This design was run with a modified .lib file in place of the original IHP SG13G2 PDK's. Gate delays, capacitances and power were changed (see the excerpt below), so these are not the results of the original IHP SG13G2. The PDK's .lef, .gds and wire RC files are unchanged.

==> src/rtl/uart_tx_arbiter.sv <==
// Round-robin owner of the UART TX FIFO write port; a grant is held for a whole message and dropped by a stall watchdog.
// One cycle from request to grant, then one byte per cycle. A full FIFO or uart_en=0 drops req_ready combinationally.
module uart_tx_arbiter #(
  parameter int NUM_REQ    = 4,
  parameter int DATA_WIDTH = 8,
  parameter int TIMEOUT    = 255,
  localparam int IDW       = (NUM_REQ > 1) ? $clog2(NUM_REQ) : 1
) (
  input  logic                          clock,
  input  logic                          reset_n,
  input  logic                          uart_en,
  input  logic [NUM_REQ-1:0]            req_valid,
  input  logic [NUM_REQ*DATA_WIDTH-1:0] req_data,
  input  logic [NUM_REQ-1:0]            req_last,
  output logic [NUM_REQ-1:0]            req_ready,
  input  logic                          tx_fifo_full,
  output logic                          tx_fifo_wr_en,
  output logic [DATA_WIDTH-1:0]         tx_fifo_wr_data,
  output logic [NUM_REQ-1:0]            grant,
  output logic                          busy,
  output logic                          timeout_err,
  output logic [IDW-1:0]                timeout_id
);

  typedef enum logic {ARB_IDLE, ARB_LOCKED} arb_state_e;

  arb_state_e             state_q, state_d;
  logic [NUM_REQ-1:0]     grant_q, grant_d;
  logic [IDW-1:0]         rr_ptr_q, rr_ptr_d;
  logic [7:0]             stall_cnt_q, stall_cnt_d;
  logic                   timeout_err_q, timeout_err_d;
  logic [IDW-1:0]         timeout_id_q, timeout_id_d;

  logic [IDW-1:0]         owner;
  logic [IDW-1:0]         pick_idx;
  logic                   pick_vld;
  logic [DATA_WIDTH-1:0]  owner_data;
  logic                   locked;
  logic                   can_xfer;
  logic                   accept;

  function automatic logic [IDW-1:0] inc_wrap(input logic [IDW-1:0] v);
    if (int'(v) == NUM_REQ - 1) return '0;
    return v + IDW'(1);
  endfunction

  always_comb begin
    owner = '0;
    for (int i = 0; i < NUM_REQ; i++) begin
      if (grant_q[i]) owner = IDW'(i);
    end
  end

  // Upward search from rr_ptr, wrapping, first valid requester wins.
  always_comb begin
    logic [IDW-1:0] idx;
    idx      = rr_ptr_q;
    pick_vld = 1'b0;
    pick_idx = rr_ptr_q;
    for (int k = 0; k < NUM_REQ; k++) begin
      if (!pick_vld && req_valid[idx]) begin
        pick_vld = 1'b1;
        pick_idx = idx;
      end
      idx = inc_wrap(idx);
    end
  end

  assign locked          = (state_q == ARB_LOCKED);
  assign owner_data      = req_data[int'(owner)*DATA_WIDTH +: DATA_WIDTH];
  assign can_xfer        = locked & uart_en & ~tx_fifo_full;
  assign accept          = can_xfer & req_valid[owner];

  assign req_ready       = can_xfer ? grant_q : '0;
  assign tx_fifo_wr_en   = accept;
  assign tx_fifo_wr_data = locked ? owner_data : '0;
  assign grant           = grant_q;
  assign busy            = locked;
  assign timeout_err     = timeout_err_q;
  assign timeout_id      = timeout_id_q;

  always_comb begin
    state_d       = state_q;
    grant_d       = grant_q;
    rr_ptr_d      = rr_ptr_q;
    stall_cnt_d   = stall_cnt_q;
    timeout_err_d = 1'b0;
    timeout_id_d  = timeout_id_q;
    case (state_q)
      ARB_IDLE: begin
        grant_d = '0;
        if (uart_en && pick_vld) begin
          grant_d[pick_idx] = 1'b1;
          stall_cnt_d       = '0;
          state_d           = ARB_LOCKED;
        end
      end
      ARB_LOCKED: begin
        if (accept && req_last[owner]) begin
          state_d     = ARB_IDLE;
          grant_d     = '0;
          rr_ptr_d    = inc_wrap(owner);
          stall_cnt_d = '0;
        end else if (req_valid[owner]) begin
          // A valid byte held back by a full FIFO is not a stall.
          stall_cnt_d = '0;
        end else if (uart_en) begin
          if (stall_cnt_q == 8'(TIMEOUT - 1)) begin
            state_d       = ARB_IDLE;
            grant_d       = '0;
            rr_ptr_d      = inc_wrap(owner);
            stall_cnt_d   = '0;
            timeout_err_d = 1'b1;
            timeout_id_d  = owner;
          end else begin
            stall_cnt_d = stall_cnt_q + 8'd1;
          end
        end
      end
      default: state_d = ARB_IDLE;
    endcase
  end

  always_ff @(posedge clock or negedge reset_n) begin
    if (!reset_n) begin
      state_q       <= ARB_IDLE;
      grant_q       <= '0;
      rr_ptr_q      <= '0;
      stall_cnt_q   <= '0;
      timeout_err_q <= 1'b0;
      timeout_id_q  <= '0;
    end else begin
      state_q       <= state_d;
      grant_q       <= grant_d;
      rr_ptr_q      <= rr_ptr_d;
      stall_cnt_q   <= stall_cnt_d;
      timeout_err_q <= timeout_err_d;
      timeout_id_q  <= timeout_id_d;
    end
  end

endmodule

==> config.mk <==
export PLATFORM = ihp-sg13g2
export DESIGN_NAME = uart_tx_arbiter
export DESIGN_NICKNAME = d
export VERILOG_FILES = /design/src/rtl/uart_tx_arbiter.sv
export SDC_FILE = /design/constraint.sdc
export NUM_CORES = 1
export LEC_CHECK = 0
export ABC_AREA = 1
export ABC_CLOCK_PERIOD_IN_PS = 1500
export BUFFER_PORTS_ARGS = -buffer_cell sg13g2_buf_2
export CAP_MARGIN = 0
export CORE_AREA = 30 30 119 113
export DETAILED_ROUTE_END_ITERATION = 12
export DIE_AREA = 0 0 149 143
export LIB_FILES = /design/modified/sg13g2_stdcell_typ_1p20V_25C.lib
export PLACE_DENSITY = 0.76
export RECOVER_POWER = 25
export SLEW_MARGIN = 20
export SYNTH_ARGS = -nofsm -noshare
export SYNTH_HDL_FRONTEND = slang
export SYNTH_SLANG_ARGS = --single-unit
==> constraint.sdc <==
create_clock -name clock -period 1.5 [get_ports clock]
set_input_delay 0.3 -clock clock [delete_from_list [all_inputs] [get_ports clock]]
set_output_delay 0.3 -clock clock [all_outputs]
set_load 0.02 [all_outputs]
==> ihp-sg13g2_excerpts/config.mk <==
# Excerpt of ihp-sg13g2/config.mk
# A value set with ?= is a default, which the design's own settings replace.
export DONT_USE_CELLS += \
sg13g2_lgcp_1 \
sg13g2_sighold \
sg13g2_slgcp_1 \
sg13g2_dfrbp_2
export MIN_ROUTING_LAYER    ?= Metal2
export MAX_ROUTING_LAYER    ?= Metal5
==> ihp-sg13g2_excerpts/tech.lef <==
# Excerpt of ihp-sg13g2/lef/sg13g2_tech.lef
LAYER Metal1
  TYPE ROUTING ;
  DIRECTION HORIZONTAL ;
  PITCH 0.42 ;
  WIDTH 0.16 ;
END Metal1
LAYER Metal2
  TYPE ROUTING ;
  DIRECTION VERTICAL ;
  PITCH 0.48 ;
  WIDTH 0.20 ;
END Metal2
LAYER Metal3
  TYPE ROUTING ;
  DIRECTION HORIZONTAL ;
  PITCH 0.42 ;
  WIDTH 0.20 ;
END Metal3
LAYER Metal4
  TYPE ROUTING ;
  DIRECTION VERTICAL ;
  PITCH 0.48 ;
  WIDTH 0.20 ;
END Metal4
LAYER Metal5
  TYPE ROUTING ;
  DIRECTION HORIZONTAL ;
  PITCH 0.42 ;
  WIDTH 0.20 ;
END Metal5
# Excerpt of ihp-sg13g2/lef/sg13g2_stdcell.lef
SITE CoreSite
  CLASS CORE ;
  SIZE 0.48 BY 3.78 ;
END CoreSite
==> ihp-sg13g2_excerpts/setRC.tcl <==
# Excerpt of ihp-sg13g2/setRC.tcl
# Resistance in kohm and capacitance in pF, per um of wire. Final timing uses extracted values instead.
set_layer_rc -layer Metal2 -resistance 2.53519E-03 -capacitance 1.69121E-04
set_layer_rc -layer Metal3 -resistance 1.54329E-03 -capacitance 1.82832E-04
set_layer_rc -layer Metal4 -resistance 6.31424E-04 -capacitance 1.66454E-04
set_layer_rc -layer Metal5 -resistance 6.84051E-04 -capacitance 8.57431E-05
set_wire_rc -signal -resistance 2.07259E-03 -capacitance 1.73072E-04
set_wire_rc -clock -resistance 2.48603E-03 -capacitance 1.44812E-04
==> ihp-sg13g2_excerpts/modified/cells.lib <==
/* Modified .lib (not the original IHP SG13G2 values) */
/* Excerpt of the modified library that the flow read. It holds, for a selection of cell families,
   the type with the most total area after synthesis of the first run. Some cells of the worst setup
   path after layout of the first run are included. Some of that path's arcs have their delay table,
   with only the index points near the path's slews and loads. Of an arc's conditions, only those
   that set its delay on the path are kept. Further tables are examples, with their first few index
   points only. Everything else is left out. */
/* /design/modified/sg13g2_stdcell_typ_1p20V_25C.lib (modified) */
library (sg13g2_stdcell_typ_1p20V_25C) {
  delay_model : table_lookup;
  capacitive_load_unit (1,pf);
  leakage_power_unit : "1pW";
  time_unit : "1ns";
  voltage_unit : "1V";
  nom_voltage : 1.2;
  power_lut_template (POWER_7x7ds1) {
    variable_1 : input_transition_time;
    variable_2 : total_output_net_capacitance;
  }
  lu_table_template (TIMING_DELAY_7x7ds1) {
    variable_1 : input_net_transition;
    variable_2 : total_output_net_capacitance;
  }
  power_lut_template (passive_POWER_7x1ds1) {
    variable_1 : input_transition_time;
  }
  cell (sg13g2_a21o_1) {
    area : 12.7008;
    cell_leakage_power : 144.049;
    pin (X) {
      direction : "output";
      function : "((A1*A2)+B1)";
      max_capacitance : 0.3;
      timing () {
        related_pin : "A1";
        timing_sense : positive_unate;
        timing_type : combinational;
        when : "!B1";
        cell_fall (TIMING_DELAY_7x7ds1) {
          index_1 ("0.0186, 0.0966");
          index_2 ("0.001, 0.0234");
          values ( \
            "0.0607407, 0.102742", \
            "0.0804632, 0.122912" \
          );
        }
      }
    }
    pin (A1) {
      direction : "input";
      capacitance : 0.00385896;
    }
    pin (A2) {
      direction : "input";
      capacitance : 0.00398642;
    }
    pin (B1) {
      direction : "input";
      capacitance : 0.00373691;
    }
  }
  cell (sg13g2_buf_2) {
    area : 9.072;
    pin (X) {
      direction : "output";
      function : "A";
      max_capacitance : 0.6;
      timing () {
        related_pin : "A";
        timing_sense : positive_unate;
        timing_type : combinational;
        cell_rise (TIMING_DELAY_7x7ds1) {
          index_1 ("0.0186, 0.0966");
          index_2 ("0.001, 0.0468");
          values ( \
            "0.0330803, 0.0744592", \
            "0.05517, 0.0971866" \
          );
        }
      }
    }
    pin (A) {
      direction : "input";
      capacitance : 0.00256687;
    }
  }
  cell (sg13g2_buf_8) {
    area : 23.5872;
    cell_leakage_power : 484.883;
    pin (X) {
      direction : "output";
      function : "A";
      max_capacitance : 2.4;
    }
    pin (A) {
      direction : "input";
      capacitance : 0.00839446;
    }
  }
  cell (sg13g2_dfrbpq_1) {
    area : 48.9888;
    cell_leakage_power : 239.943;
    pin (Q) {
      direction : "output";
      function : "IQ";
      max_capacitance : 0.3;
      timing () {
        related_pin : "CLK";
        timing_sense : non_unate;
        timing_type : rising_edge;
        cell_rise (TIMING_DELAY_7x7ds1) {
          index_1 ("0.0186, 0.0966");
          index_2 ("0.0234, 0.039");
          values ( \
            "0.177245, 0.211898", \
            "0.207762, 0.242507" \
          );
        }
      }
    }
    pin (CLK) {
      direction : "input";
      capacitance : 0.00296356;
      internal_power () {
        rise_power (passive_POWER_7x1ds1) {
          index_1 ("0.0186, 0.0966, 0.174");
          values ( \
            "0.0086165, 0.00831519, 0.00833578" \
          );
        }
      }
    }
    pin (D) {
      direction : "input";
      capacitance : 0.00151899;
    }
    pin (RESET_B) {
      direction : "input";
      capacitance : 0.00544273;
    }
    ff (IQ,IQN) {
      clear : "RESET_B'";
      clocked_on : "CLK";
      next_state : "D";
    }
  }
  cell (sg13g2_inv_1) {
    area : 5.4432;
    cell_leakage_power : 36.5419;
    pin (Y) {
      direction : "output";
      function : "!(A)";
      max_capacitance : 0.3;
      timing () {
        related_pin : "A";
        timing_sense : negative_unate;
        timing_type : combinational;
        cell_rise (TIMING_DELAY_7x7ds1) {
          index_1 ("0.0186, 0.0966, 0.174");
          index_2 ("0.001, 0.0234, 0.039");
          values ( \
            "0.0131614, 0.054334, 0.0820077", \
            "0.0254934, 0.0815226, 0.110299", \
            "0.031654, 0.103059, 0.135192" \
          );
        }
      }
      internal_power () {
        related_pin : "A";
        rise_power (POWER_7x7ds1) {
          index_1 ("0.0186, 0.0966");
          index_2 ("0.001, 0.0234, 0.039");
          values ( \
            "0.00135135, 0.00173775, 0.00173244", \
            "0.00135095, 0.00152266, 0.00159088" \
          );
        }
      }
    }
    pin (A) {
      direction : "input";
      capacitance : 0.00272408;
    }
  }
  cell (sg13g2_nand2_1) {
    area : 7.2576;
    cell_leakage_power : 54.4346;
    pin (Y) {
      direction : "output";
      function : "!(A*B)";
      max_capacitance : 0.3;
      timing () {
        related_pin : "A";
        timing_sense : negative_unate;
        timing_type : combinational;
        cell_rise (TIMING_DELAY_7x7ds1) {
          index_1 ("0.0186, 0.0966, 0.174");
          index_2 ("0.001, 0.0234, 0.039");
          values ( \
            "0.0124949, 0.0477732, 0.0715528", \
            "0.0240381, 0.0712321, 0.0958601", \
            "0.0297986, 0.0898194, 0.117389" \
          );
        }
      }
      internal_power () {
        related_pin : "B";
        rise_power (POWER_7x7ds1) {
          index_1 ("0.0186, 0.0966, 0.174");
          index_2 ("0.001, 0.0234");
          values ( \
            "0.00138107, 0.00148553", \
            "0.00127306, 0.00138915", \
            "0.00135543, 0.00134549" \
          );
        }
      }
    }
    pin (A) {
      direction : "input";
      capacitance : 0.00274163;
    }
    pin (B) {
      direction : "input";
      capacitance : 0.00282921;
    }
  }
  cell (sg13g2_nor2_1) {
    area : 7.2576;
    cell_leakage_power : 58.0465;
    pin (Y) {
      direction : "output";
      function : "!(A+B)";
      max_capacitance : 0.3;
    }
    pin (A) {
      direction : "input";
      capacitance : 0.00346638;
    }
    pin (B) {
      direction : "input";
      capacitance : 0.00332773;
    }
  }
  cell (sg13g2_nor2_2) {
    area : 10.8864;
    pin (Y) {
      direction : "output";
      function : "!(A+B)";
      max_capacitance : 0.3;
      timing () {
        related_pin : "A";
        timing_sense : negative_unate;
        timing_type : combinational;
        cell_fall (TIMING_DELAY_7x7ds1) {
          index_1 ("0.0966, 0.174");
          index_2 ("0.001, 0.0234, 0.039");
          values ( \
            "0.0342229, 0.0643762, 0.079583", \
            "0.0441622, 0.0838516, 0.102958" \
          );
        }
      }
    }
    pin (A) {
      direction : "input";
      capacitance : 0.00661578;
    }
    pin (B) {
      direction : "input";
      capacitance : 0.00638892;
    }
  }
  cell (sg13g2_o21ai_1) {
    area : 9.072;
    cell_leakage_power : 129.173;
    pin (Y) {
      direction : "output";
      function : "!((A1+A2)*B1)";
      max_capacitance : 0.3;
      timing () {
        related_pin : "B1";
        timing_sense : negative_unate;
        timing_type : combinational;
        when : "(!A1 * A2)";
        cell_fall (TIMING_DELAY_7x7ds1) {
          index_1 ("0.0186, 0.0966");
          index_2 ("0.001, 0.0234, 0.039");
          values ( \
            "0.0265633, 0.109116, 0.165026", \
            "0.0446473, 0.143467, 0.200218" \
          );
        }
      }
    }
    pin (A1) {
      direction : "input";
      capacitance : 0.00394471;
    }
    pin (A2) {
      direction : "input";
      capacitance : 0.0039085;
    }
    pin (B1) {
      direction : "input";
      capacitance : 0.00375527;
    }
  }
  cell (sg13g2_xnor2_1) {
    area : 14.5152;
    cell_leakage_power : 111.017;
    pin (Y) {
      direction : "output";
      function : "!(A^B)";
      max_capacitance : 0.3;
      timing () {
        related_pin : "A";
        timing_sense : non_unate;
        timing_type : combinational;
        cell_rise (TIMING_DELAY_7x7ds1) {
          index_1 ("0.0186, 0.0966");
          index_2 ("0.001, 0.0234");
          values ( \
            "0.0446048, 0.15286", \
            "0.067189, 0.179238" \
          );
        }
      }
    }
    pin (A) {
      direction : "input";
      capacitance : 0.00697102;
    }
    pin (B) {
      direction : "input";
      capacitance : 0.0063095;
    }
  }
}
(results with the modified .lib)
**Word level (Yosys, flattened, before mapping)**

Index checks and enable logic that the tools add are counted.

- Register bits: 18
- Input port bits: 44
- Output and inout port bits: 21
- Word-level logic and storage cells: 125

- Add/subtract/negate cells: 5
- Magnitude comparators: 7
- Eq/ne operators: 11
- Shifts and indexed selects: 1
- Multiplexer cells: 73
- Bitwise operators: 7
- Reduce and logical (&&, ||, !) cells: 15

Operators with widths:

| operator | count |
|---|---|
| two-way mux 8 bit | 6 |
| two-way mux 2 bit | 18 |
| two-way mux 1 bit | 33 |
| variable part select 32 x 6 -> 8 bit | 1 |
| two-way mux 4 bit | 6 |
| < comparator 2 x 3 -> 1 bit, second input constant | 6 |
| one-hot mux 8 bit (2 select lines) | 1 |
| binary-select mux 1 bit (select 2 bit) | 6 |
| adder 2 x 1 -> 2 bit, second input constant | 4 |
| adder 8 x 1 -> 8 bit, second input constant | 1 |
| equality test 2 x 1 -> 1 bit, second input constant | 4 |
| equality test 8 bit, second input constant | 1 |
| one-hot mux 4 bit (2 select lines) | 1 |
| logical AND 1 bit | 6 |
| AND reduction 5 bit | 1 |
| != test 2 bit, second input constant | 2 |
| != test 4 x 2 -> 1 bit, second input constant | 1 |
| NOT 1 bit | 4 |
| AND reduction 4 bit | 1 |
| nonzero test 2 bit | 2 |
| bitwise AND 1 bit | 3 |
| logical NOT 1 bit | 3 |
| != test 3 x 1 -> 1 bit, second input constant | 1 |
| != test 3 x 2 -> 1 bit, second input constant | 1 |
| 6 further kinds | 6 |

**Longest topological paths before layout**

Gate-level depths: netlist of the first run.

- Depth in word-level cells: 19
- Gate-level depth with buffers: 14
- Depth with buffers taken out: 14

**Worst setup path after synthesis of the first run**

No wires, ideal clock.

- Path type: reg-to-output
- Start point: reg grant_q[3] (netlist: grant[3])
- End point: out tx_fifo_wr_data[0]
- Arrival time: 0.567 ns
- Required time: 1.200 ns
- Setup slack: 0.633 ns
- Cell stages (with the launch flop): 8
- Path buffers: 1
- Path through: dfrbpq_1 > inv_2 > buf_1 > o21ai_1 > inv_1 > o21ai_1 > a21o_1 > inv_1

- Word-level cells in the longest chain between the ends: 3

Ends and longest elaborated chain:

| item | RTL line | RTL |
|---|---|---|
| start: declaration | 28 | `logic [NUM_REQ-1:0] grant_q, grant_d;` |
| start signal: assignment | 134 | `grant_q <= grant_d;` |
| two-way mux 2 bit | 50 | `if (grant_q[i]) owner = IDW'(i);` |
| variable part select 32 x 6 -> 8 bit | 70 | `assign owner_data = req_data[int'(owner)*DATA_WIDTH +: DATA_WIDTH];` |
| two-way mux 8 bit | 76 | `assign tx_fifo_wr_data = locked ? owner_data : '0;` |
| end: declaration | 18 | `output logic [DATA_WIDTH-1:0] tx_fifo_wr_data,` |

Every way passes these cells.

**Final worst setup path of the first run**

- Start point: reg grant_q[2] (netlist: grant[2])
- End point: out tx_fifo_wr_data[6]

- Word-level cells in the longest chain between the ends: 4

Ends and longest elaborated chain:

| item | RTL line |
|---|---|
| two-way mux 2 bit (2 in a row) | 50 |
| variable part select 32 x 6 -> 8 bit | 70 |
| two-way mux 8 bit | 76 |

Every way passes these cells.

**Cells and area after synthesis of the first run, for the excerpt's cell types**

Instances and area:

| library cell | count | area of all instances (µm²) |
|---|---|---|
| dfrbpq_1 | 18 | 881.8 |
| nand2_1 | 92 | 667.7 |
| inv_1 | 33 | 179.6 |
| o21ai_1 | 19 | 172.4 |
| a21o_1 | 8 | 101.6 |
| xnor2_1 | 5 | 72.6 |
| buf_8 | 2 | 47.2 |
| nor2_1 | 6 | 43.5 |
| nor2_2 | 1 | 10.9 |
| buf_2 | 1 | 9.1 |
| types not in the excerpt (11) | 97 | 901.8 |
| total | 282 | 3088.1 |

**Slew, load and delay along the final worst setup path of the first run**

Extracted parasitics: loads include the wires, and delays are computed at the effective capacitance, not at the whole load.

- Path type: reg-to-output
- Launch clock arrival: 0.1014 ns

Arcs:

| library cell | pins | edges | wire delay to the input (ns) | input transition (ns) | fanout | output load (pF) | arc delay (ns) |
|---|---|---|---|---|---|---|---|
| dfrbpq_1 | CLK->Q | rise->rise | 0.0000 | 0.0250 | 4 | 0.0302 | 0.1947 |
| nor2_2 | A->Y | rise->fall | 0.0002 | 0.1025 | 5 | 0.0211 | 0.0625 |
| inv_2 | A->Y | fall->rise | 0.0003 | 0.0420 | 5 | 0.0244 | 0.0386 |
| buf_1 | A->X | rise->rise | 0.0002 | 0.0379 | 6 | 0.0299 | 0.0837 |
| o21ai_1 | B1->Y | rise->fall | 0.0001 | 0.0753 | 1 | 0.0036 | 0.0509 |
| inv_1 | A->Y | fall->rise | 0.0000 | 0.0373 | 1 | 0.0051 | 0.0243 |
| o21ai_1 | B1->Y | rise->fall | 0.0000 | 0.0200 | 1 | 0.0048 | 0.0408 |
| a21o_1 | A1->X | fall->fall | 0.0000 | 0.0427 | 1 | 0.0038 | 0.0722 |
| inv_1 | A->Y | fall->rise | 0.0000 | 0.0200 | 1 | 0.0044 | 0.0197 |
| buf_2 | A->X | rise->rise | 0.0000 | 0.0163 | 1 | 0.0279 | 0.0564 |

- Arrival time: 0.7468 ns
- Required time: 1.2000 ns
- Setup slack: 0.4532 ns

(results with the modified .lib)
==> summary.md, run 1 <==
| Metric | Value |
|---|---|
| Synth cell types | `21` |
| Layout cell share with drive strength beyond 1 | `22.3%` |
| Die height | `143 um` |
| Synth top area share | `28.6%` |
| Cell Int Power | `1.20 mW` |
| Post-synthesis register bit count | `18` |
| R2R setup slack | `580 ps` |
| Fin. max-slew vios | `0` |
| Final worst-path cycle share | `69.8%` |
| Post-CTS sizing | `0` |
| Logic pwr share | `65.3%` |
| Endpoint class of the critical path | `primary output` |
| Syn_area_per_cell | `11.0 sq um` |
| Detail Placement HPWL | `7.02 mm` |
| First drt pass iteration count | `4` |
| Net count, final | `403` |
| GR Util All Layers | `5.01%` |
| # Post-CTS Setup Buffers | `0` |
| Slowest-stage cell, CP | `dfrbpq_1` |
| Std cell rows | `21` |
| Clock group share of total power | `7.5%` |
| RSZ-0062 raised after global routing | `no` |
| CP Launch Point | `grant[2]$_DFFE_PN0P_` |
| Vias per std cell | `5.32` |
| Final GP Congestion | `0.590` |
| Final min period | `1050 ps` |
| Power per Cell Area | `689 mW/mm^2` |
| Final count of hold timing violations | `0` |
| Post-synthesis cell area | `0.00309 sq mm` |
| Placed instance count | `352` |
| Synth Warn # | `1` |
| Post-Syn Instances | `282` |
| Residual DRC | `0` |
| Switching share of power | `53.6%` |
| Die width | `149 um` |
| Tap cells | `0` |
| Commonest non-fill, non-tap cell in the layout | `nand2_1` |
| Fmax achieved | `955 MHz` |
| Final setup fails | `0` |
| Dominant cells by area after synthesis | `dfrbpq_1 29%, nand2_1 22%, nand3_1 12%` |
| Tot Pwr | `2.59 mW` |
| Top Ports | `65` |
| Max FO, Critical Path | `6` |
| First-pass GRT wire length | `12.2 mm` |
| Most frequent cells in the layout | `92 x nand2_1, 63 x buf_2, 41 x nand3_1, 35 x inv_1, 32 x nand2b_1` |
| Hold_buf cts | `0` |
| Clock Skew | `3.17 ps` |
| Max stage delay on crit path | `190 ps` |
| Pins over their fanout limit | `0` |
| Clock slew at reported path FFs | `20 ps` |
| Initial antenna violation count | `0` |
| Initial core utilization | `44.0%` |
| Largest net degree at the start of global routing | `9` |
| P&R area growth vs syn | `21.5%` |
| Slew at the pin with the worst max-slew slack | `149 ps` |
| Pleak | `133 nW` |
| Critical path, cell by cell | `nor2_2 > inv_2 > buf_1 > o21ai_1 > inv_1 > o21ai_1 > a21o_1 > inv_1 > buf_2` |
| Clock buffer count from CTS | `5` |
| FF-to-FF Start | `grant[2]$_DFFE_PN0P_` |
| CTS sink cnt | `18` |
| Detail Route Antenna Nets | `0` |
| Root Driver | `buf_4` |
| Vias in the first global route | `1938` |
| Number of port buffers | `64` |
| HP Class | `flop to flop` |
| VDD IR-drop max | `14.5 mV` |
| HP Start | `timeout_id[1]$_DFFE_PN0P_` |
| Critical path startpoint category | `flop` |
| Vias | `1909` |
| Gr ovfl total | `0` |
| Worst Setup Path Type | `flop to primary output` |
| Area leader, netlist | `dfrbpq_1` |
| Max-Cap Viols | `0` |
| Clk Latency, worst-skew pair | `100 ps` |
| Final core utilization | `53.5%` |
| Total Die Area | `0.0213 sq mm` |
| Max transition margin | `94.1%` |
| Mean routed wirelength per cell | `22.6 um` |
| Longest Clk Path Bufs | `2` |
| CTS tree | `built` |
| Reg power frac | `27.2%` |
| ANT cells | `0` |
| Initial DRC Count | `65` |
| Core ar. | `0.00701 sq mm` |
| Final wirelength | `8.12 mm` |
| WP data required | `1200 ps` |
| Post-route insts no fill | `359` |
| Setup TNS Final | `0 ps` |
| Fill cell count | `444` |
| Sequential area share after synthesis | `28.6%` |
| Synth Net Count | `326` |
| NetSw | `1.39 mW` |
| Level count of the clock H-tree | `2` |
| Status | `finished clean` |
| Critical Path AT | `750 ps` |
through the flow:
| stage | hold slack (ps) | setup slack (ps) | cell area, sq um |
|---|---|---|---|
| after detailed placement | 220 | 545 | 3670 |
| after global routing | 236 | 391 | 3750 |
| after CTS | 226 | 440 | 3750 |
| final | 223 | 453 | 3750 |
| after global placement | 213 | 546 | 3670 |
| after floorplan | 210 | 633 | 3090 |
registers in the layout, summed over array words and instances, names as in the netlist:
signal	count
stall_cnt_q	8
rr_ptr_q	2
grant	4
busy	1
timeout_id	2
timeout_err	1
cells in the mapped netlist:
library cell  number
inv_1             33
nor2_2             1
inv_2              3
buf_4              1
buf_2              1
xor2_1             2
inv_4              2
nand4_1            2
nor2b_1            3
buf_8              2
nand2b_1          32
o21ai_1           19
nand3_1           41
a21o_1             8
buf_1              4
nand2_2            6
nand2_1           92
dfrbpq_1          18
xnor2_1            5
nor3_1             1
nor2_1             6
cells by family after synthesis:
logic type	Yosys count	share of synthesized area, %
buffers and inverters	46	10.5
DFF	18	28.6
AOI/OAI and AO/OA	27	8.87
and+or+nand+nor	184	48.8
xor gates and xnor gates	7	3.29
layout make-up:
class / instances / area (sq um) / share of cell area (%)
clock inverters: 2 / 10.9 / 0.290
inverters: 38 / 223 / 5.95
clock buffers: 5 / 72.6 / 1.93
flip-flops and latches: 18 / 882 / 23.5
repair buffers: 78 / 680 / 18.1
multi-input cells: 218 / 1880 / 50.2
final timing paths:
path,depth (start not counted),endpoint
hold / removal,2,timeout_id[1]$_DFFE_PN0P_
setup reg to reg,10,stall_cnt_q[2]$_DFFE_PN0P_
min in group asynchronous,1,stall_cnt_q[6]$_DFFE_PN0P_
max in group asynchronous,2,rr_ptr_q[1]$_DFFE_PN0P_
setup / recovery,9,tx_fifo_wr_data[6]
hold reg to reg,2,timeout_id[1]$_DFFE_PN0P_
per-layer routing:
| metal | part of all wire (%) | wire length (um) | global-route usage [%] | vias to the layer above |
|---|---|---|---|---|
| Metal5 | 0 | 0 | 0 | - |
| Metal4 | 0.99 | 80 | 0 | 0 |
| Metal3 | 51 | 4150 | 9.00 | 20 |
| Metal2 | 48 | 3890 | 11.3 | 837 |
| Metal1 | - | - | - | 1052 |
power groups by stage:
stage	Clock, mW	Sequential (mW)	Combinational [mW]
floorplan	0	0.706	1.22
global placement	0	0.703	1.66
detailed placement	0	0.706	1.70
CTS	0.198	0.702	1.71
global route	0.213	0.714	1.92
finish	0.193	0.704	1.69
worst max-delay path, delay by kind of cell (launching register included):
kind / cells / cell delay [ps]
compound gates: 3 / 160
buf+inv: 5 / 220
simple gates: 1 / 60
flops: 1 / 190
Power figures use the tool's default switching activity.
==> inputs of run 2 (changes only) <==
ABC_CLOCK_PERIOD_IN_PS = 800   (was 1500)
PLACE_DENSITY = 0.79   (was 0.76)
clock period = 0.8 ns   (was 1.5 ns; I/O delays follow)
(results with the modified .lib)
==> run 2 against run 1 <==
  * Register-to-register slack got worse by 550 ps
  * Largest cell class unchanged
  * Die area unchanged
  * Clock skew about the same
  * Combinational power increased by 140%
  * The flow now finishes with violations (setup timing)
  * Sequential cell count unchanged
  * Critical path depth unchanged
  * Sequential power increased by 83%
==> summary.md, run 2 (synthesis results as in run 1) <==
| Metric | Value |
|---|---|
| Status | `finished with violations` |
| Failing checks | `setup timing` |
| Detail Route Antenna Nets | `0` |
| Layout cell share with drive strength beyond 1 | `28.0%` |
| VDD IR-drop max | `10.3 mV` |
| Most frequent cells in the layout | `90 x nand2_1, 60 x buf_2, 41 x nand3_1, 32 x nand2b_1, 27 x buf_1` |
| Level count of the clock H-tree | `2` |
| ANT cells | `0` |
| Clock buffer count from CTS | `5` |
| Detail Placement HPWL | `7.05 mm` |
| Longest Clk Path Bufs | `2` |
| Final wirelength | `8.58 mm` |
| Initial DRC Count | `64` |
| P&R area growth vs syn | `34.6%` |
| Biggest register | `stall_cnt_q` |
| HP Class | `primary input to async pin` |
| Max reg flops | `8` |
| Initial core utilization | `44.0%` |
| Worst Setup Path Type | `flop to primary output` |
| Pins over their fanout limit | `0` |
| Endpoint class of the critical path | `primary output` |
| Slowest-stage cell, CP | `dfrbpq_2` |
| Total Die Area | `0.0213 sq mm` |
| Vias | `2047` |
| Die width | `149 um` |
| Power per Cell Area | `1390 mW/mm^2` |
| Metal2 WL | `4.18 mm` |
| Critical path, cell by cell | `nor2_2 > inv_4 > buf_1 > o21ai_1 > inv_1 > o21ai_1 > a21o_1 > inv_2 > buf_8` |
| Metal4 WL | `105 um` |
| Clk Latency, worst-skew pair | `110 ps` |
| Number of port buffers | `64` |
| Final Cell Area | `0.00416 sq mm` |
| Vias in the first global route | `2050` |
| Slew at the pin with the worst max-slew slack | `144 ps` |
| Std cell rows | `21` |
| Critical path startpoint category | `flop` |
| Largest net degree at the start of global routing | `9` |
| Initial antenna violation count | `0` |
| Vias per std cell | `5.36` |
| Max transition margin | `94.3%` |
| Core ar. | `0.00701 sq mm` |
| DP Area | `0.00373 sq mm` |
| Critical Path AT | `660 ps` |
| Tot Pwr | `5.78 mW` |
| Worst setup margin | `-18.0 ps` |
| CTS sink cnt | `18` |
| Final worst-path cycle share | `102%` |
| Pleak | `125 nW` |
| Top Ports | `65` |
| Mean routed wirelength per cell | `22.5 um` |
| RSZ-0062 raised after global routing | `yes` |
| Clock Skew | `3.03 ps` |
| Cell Int Power | `2.90 mW` |
| Clock slew at reported path FFs | `20 ps` |
| Commonest non-fill, non-tap cell in the layout | `nand2_1` |
| Tap cells | `0` |
| Residual DRC | `0` |
| Max stage delay on crit path | `160 ps` |
| Gr ovfl total | `0` |
| First drt pass iteration count | `4` |
| Net count, final | `426` |
| NetSw | `2.87 mW` |
| Most used cell, CP | `o21ai_1` |
| Final GP Congestion | `0.586` |
| Max FO, Critical Path | `4` |
| First-pass GRT wire length | `12.8 mm` |
| Logic pwr share | `71.3%` |
| GR Util All Layers | `5.32%` |
| Metal3 wire length | `4.30 mm` |
| Switching share of power | `49.8%` |
| Reg power frac | `22.3%` |
| WP data required | `640 ps` |
| Final min period | `818 ps` |
| Fmax achieved | `1220 MHz` |
| Final setup fails | `8` |
| Final core utilization | `59.3%` |
| Die height | `143 um` |
| Max-Cap Viols | `0` |
| Fin. max-slew vios | `0` |
| CTS tree | `built` |
| Clock group share of total power | `6.4%` |
| Root Driver | `buf_4` |
| Final count of hold timing violations | `0` |
run 2: stage by stage:
stage / worst slack (ps) / hold WS [ps] / setup TNS [ps] / std cells
after floorplan: 73.3 / 210 / 0 / 282
after global placement: 38.2 / 212 / 0 / 360
after detailed placement: 28.3 / 218 / 0 / 360
after CTS: -8.47 / 184 / -34.4 / 378
after global routing: -70.3 / 208 / -934 / 382
final: -18.0 / 210 / -56.3 / 382
run 2: final cells by class:
type,count,area [sq um]
fill,425,2850
clock buffer,5,72.6
timing repair buffer,101,1040
inverter,38,247
sequential,18,889
multi-input combinational,218,1890
clock inverter,2,10.9
run 2: worst paths after layout:
path | from | end | slack [ps] | cells past startpoint
worst max-delay path | grant[2]$_DFFE_PN0P_ | tx_fifo_wr_data[1] | -20 | 9
worst min-delay path | reset_n | timeout_id[1]$_DFFE_PN0P_ | 210 | 1
worst max register to register | grant[2]$_DFFE_PN0P_ | stall_cnt_q[6]$_DFFE_PN0P_ | 30 | 12
worst min register to register | grant[0]$_DFFE_PN0P_ | grant[0]$_DFFE_PN0P_ | 220 | 2
max in group asynchronous | reset_n | grant[0]$_DFFE_PN0P_ | 410 | 2
min in group clock | uart_en | busy$_DFF_PN0_ | 210 | 3
run 2: what timing repair did:
| item | CTS | global route |
|---|---|---|
| setup buffers | 11 | 4 |
| pin swaps | 10 | 10 |
| setup endpoints to repair | 8 | 25 |
| hold buffers | 0 | 0 |
| resized for setup | 28 | 10 |
run 2: critical path, delay by kind of cell, from the launching register on:
kind                   cells  cell delay (ps)
and+or+nand+nor            1               70
DFF                        1              160
buffers and inverters      5              160
AOI/OAI and AO/OA          3              160
run 2: per-layer routing:
layer   GRT usage (%)  vias up  part of all wire (%)
Metal3           9.49       27                    50
Metal2           12.0      925                    49
Metal5              0        -                     0
Metal1              -     1095                     -
Metal4              0        0                   1.2
run 2: power groups by stage:
stage               logic [mW]  clock network, mW  registers (mW)
finish                    4.12              0.367            1.29
global route              4.58              0.418            1.31
CTS                       3.88              0.378            1.28
detailed placement        3.23                  0            1.30
global placement          3.18                  0            1.29
floorplan                 2.28                  0            1.32
==> inputs of run 3 (changes only) <==
RECOVER_POWER = unset   (was 25)
(results with the modified .lib)
==> run 3 against run 2 <==
  * The flow still finishes with violations (setup timing)
  * Utilization barely moved
  * Sequential cell count did not move
  * Combinational power barely moved
  * Global-route usage did not move
  * Setup slack barely moved
  * Register-to-register slack barely moved
  * Routed wire length barely moved
  * Clock skew barely moved
  * Clock power barely moved
  * Die area did not move
  * Hold slack got worse by 22 ps
  * Largest cell class unchanged
  * Largest power group unchanged
==> summary.md, run 3 (synthesis results as in run 1) <==
| Metric | Value |
|---|---|
| Critical Path AT | `660 ps` |
| Slowest-stage cell, CP | `dfrbpq_2` |
| CTS sink cnt | `18` |
| HP Class | `primary input to async pin` |
| Critical path startpoint category | `flop` |
| Detail Route Antenna Nets | `0` |
| Hold_buf cts | `0` |
| Level count of the clock H-tree | `2` |
| Crit path buffers/inverters | `5` |
| Longest Clk Path Bufs | `2` |
| Final wirelength | `8.59 mm` |
| Failing checks | `setup timing` |
| Metal4 WL | `105 um` |
| Clock Skew | `3.02 ps` |
| Tot Pwr | `5.78 mW` |
| Number of port buffers | `64` |
| Largest net degree at the start of global routing | `9` |
| Metal2 WL | `4.18 mm` |
| WP data required | `640 ps` |
| Setup TNS Final | `-56.4 ps` |
| Vias in the first global route | `2050` |
| Vias per std cell | `5.35` |
| Layout cell share with drive strength beyond 1 | `28.3%` |
| CP top delay family | `flip-flops` |
| First drt pass iteration count | `4` |
| Critical path, cell by cell | `nor2_2 > inv_4 > buf_1 > o21ai_1 > inv_1 > o21ai_1 > a21o_1 > inv_2 > buf_8` |
| P&R area growth vs syn | `34.7%` |
| Endpoint class of the critical path | `primary output` |
| Worst Setup Path Type | `flop to primary output` |
| Root Driver | `buf_4` |
| Commonest non-fill, non-tap cell in the layout | `nand2_1` |
| Multi-input gate area | `0.00189 sq mm` |
| Die width | `149 um` |
| Pleak | `125 nW` |
| Final Cell Area | `0.00416 sq mm` |
| Clk Latency, worst-skew pair | `110 ps` |
| Biggest register | `stall_cnt_q` |
| Setup WS pre-CTS | `28.3 ps` |
| Most used cell, CP | `o21ai_1` |
| Reg2reg path depth | `12` |
| Status | `finished with violations` |
| Initial DRC Count | `64` |
| Std cell rows | `21` |
| Initial core utilization | `44.0%` |
| Tap cells | `0` |
| First-pass GRT wire length | `12.8 mm` |
| Metal3 wire length | `4.30 mm` |
| Vias | `2045` |
| Detail Placement HPWL | `7.05 mm` |
| Most frequent cells in the layout | `90 x nand2_1, 61 x buf_2, 41 x nand3_1, 32 x nand2b_1` |
| Pins over their fanout limit | `0` |
| Worst setup margin | `-18.0 ps` |
| Clock buffer count from CTS | `5` |
| Max reg flops | `8` |
| Net count, final | `426` |
| Hold Slack | `188 ps` |
| Final min period | `818 ps` |
| Final worst-path cycle share | `102%` |
| Power per Cell Area | `1390 mW/mm^2` |
| ANT cells | `0` |
| Fin. max-slew vios | `0` |
| Max FO, Critical Path | `4` |
| FF-to-FF Start | `grant[2]$_DFFE_PN0P_` |
| Die height | `143 um` |
| Initial antenna violation count | `0` |
| Max transition margin | `94.2%` |
| GR Util All Layers | `5.32%` |
| CTS tree | `built` |
| Final GP Congestion | `0.586` |
| Max stage delay on crit path | `160 ps` |
| Total Die Area | `0.0213 sq mm` |
| Mean routed wirelength per cell | `22.5 um` |
| Top Ports | `65` |
| Fmax achieved | `1220 MHz` |
| Final setup fails | `8` |
| Fill cell count | `424` |
| Clock slew at reported path FFs | `20 ps` |
| DP Area | `0.00373 sq mm` |
| R2R setup slack | `30 ps` |
| Final count of hold timing violations | `0` |
| RSZ-0062 raised after global routing | `yes` |
| Max-Cap Viols | `0` |
| Gr ovfl total | `0` |
| Core ar. | `0.00701 sq mm` |
| Reg2reg end | `stall_cnt_q[6]$_DFFE_PN0P_` |
| Slew at the pin with the worst max-slew slack | `144 ps` |
| VDD IR-drop max | `10.3 mV` |
| Storage cell area | `889 sq um` |
| Residual DRC | `0` |
run 3: where the power goes:
| group | internal (mW) | switching (mW) | total (mW) |
|---|---|---|---|
| clock network | 0.152 | 0.215 | 0.367 |
| registers | 1.17 | 0.123 | 1.29 |
| logic | 1.58 | 2.54 | 4.12 |
run 3: cell type report:
cell class	count	area share, %
flip-flops and latches	18	21.4
clock buffers	5	1.75
repair buffers	101	25.1
inverters	38	5.93
multi-input cells	218	45.5
clock inverters	2	0.262
run 3: worst max path at each step:
stage,from,cells after the start,slack (ps),endpoint
after floorplan,grant[3]$_DFFE_PN0P_,7,70,tx_fifo_wr_data[0]
after global placement,grant[3]$_DFFE_PN0P_,8,40,tx_fifo_wr_data[5]
after detailed placement,grant[2]$_DFFE_PN0P_,10,30,tx_fifo_wr_data[2]
after CTS,grant[3]$_DFFE_PN0P_,9,-8,tx_fifo_wr_data[3]
after global routing,grant[2]$_DFFE_PN0P_,9,-70,tx_fifo_wr_data[5]
final,grant[2]$_DFFE_PN0P_,9,-20,tx_fifo_wr_data[1]
run 3: metrics by stage:
stage	std cells	utilization (%)
3_3_place_gp	360	53.2
5_1_grt	382	59.3
2_1_floorplan	282	-
3_5_place_dp	360	53.2
6_report	382	59.3
4_1_cts	378	58.1
run 3: metal layers:
metal | part of all wire [%] | global-route usage [%] | up-vias
Metal5 | 0 | 0 | -
Metal4 | 1.2 | 0 | 0
Metal3 | 50 | 9.49 | 27
Metal2 | 49 | 12.0 | 923
Metal1 | - | - | 1095
run 3: timing repair:
action	4_1_cts	5_1_grt
endpoints found under the setup margin	8	25
setup buffers	11	4
pin swaps	10	10
resized for setup	28	10
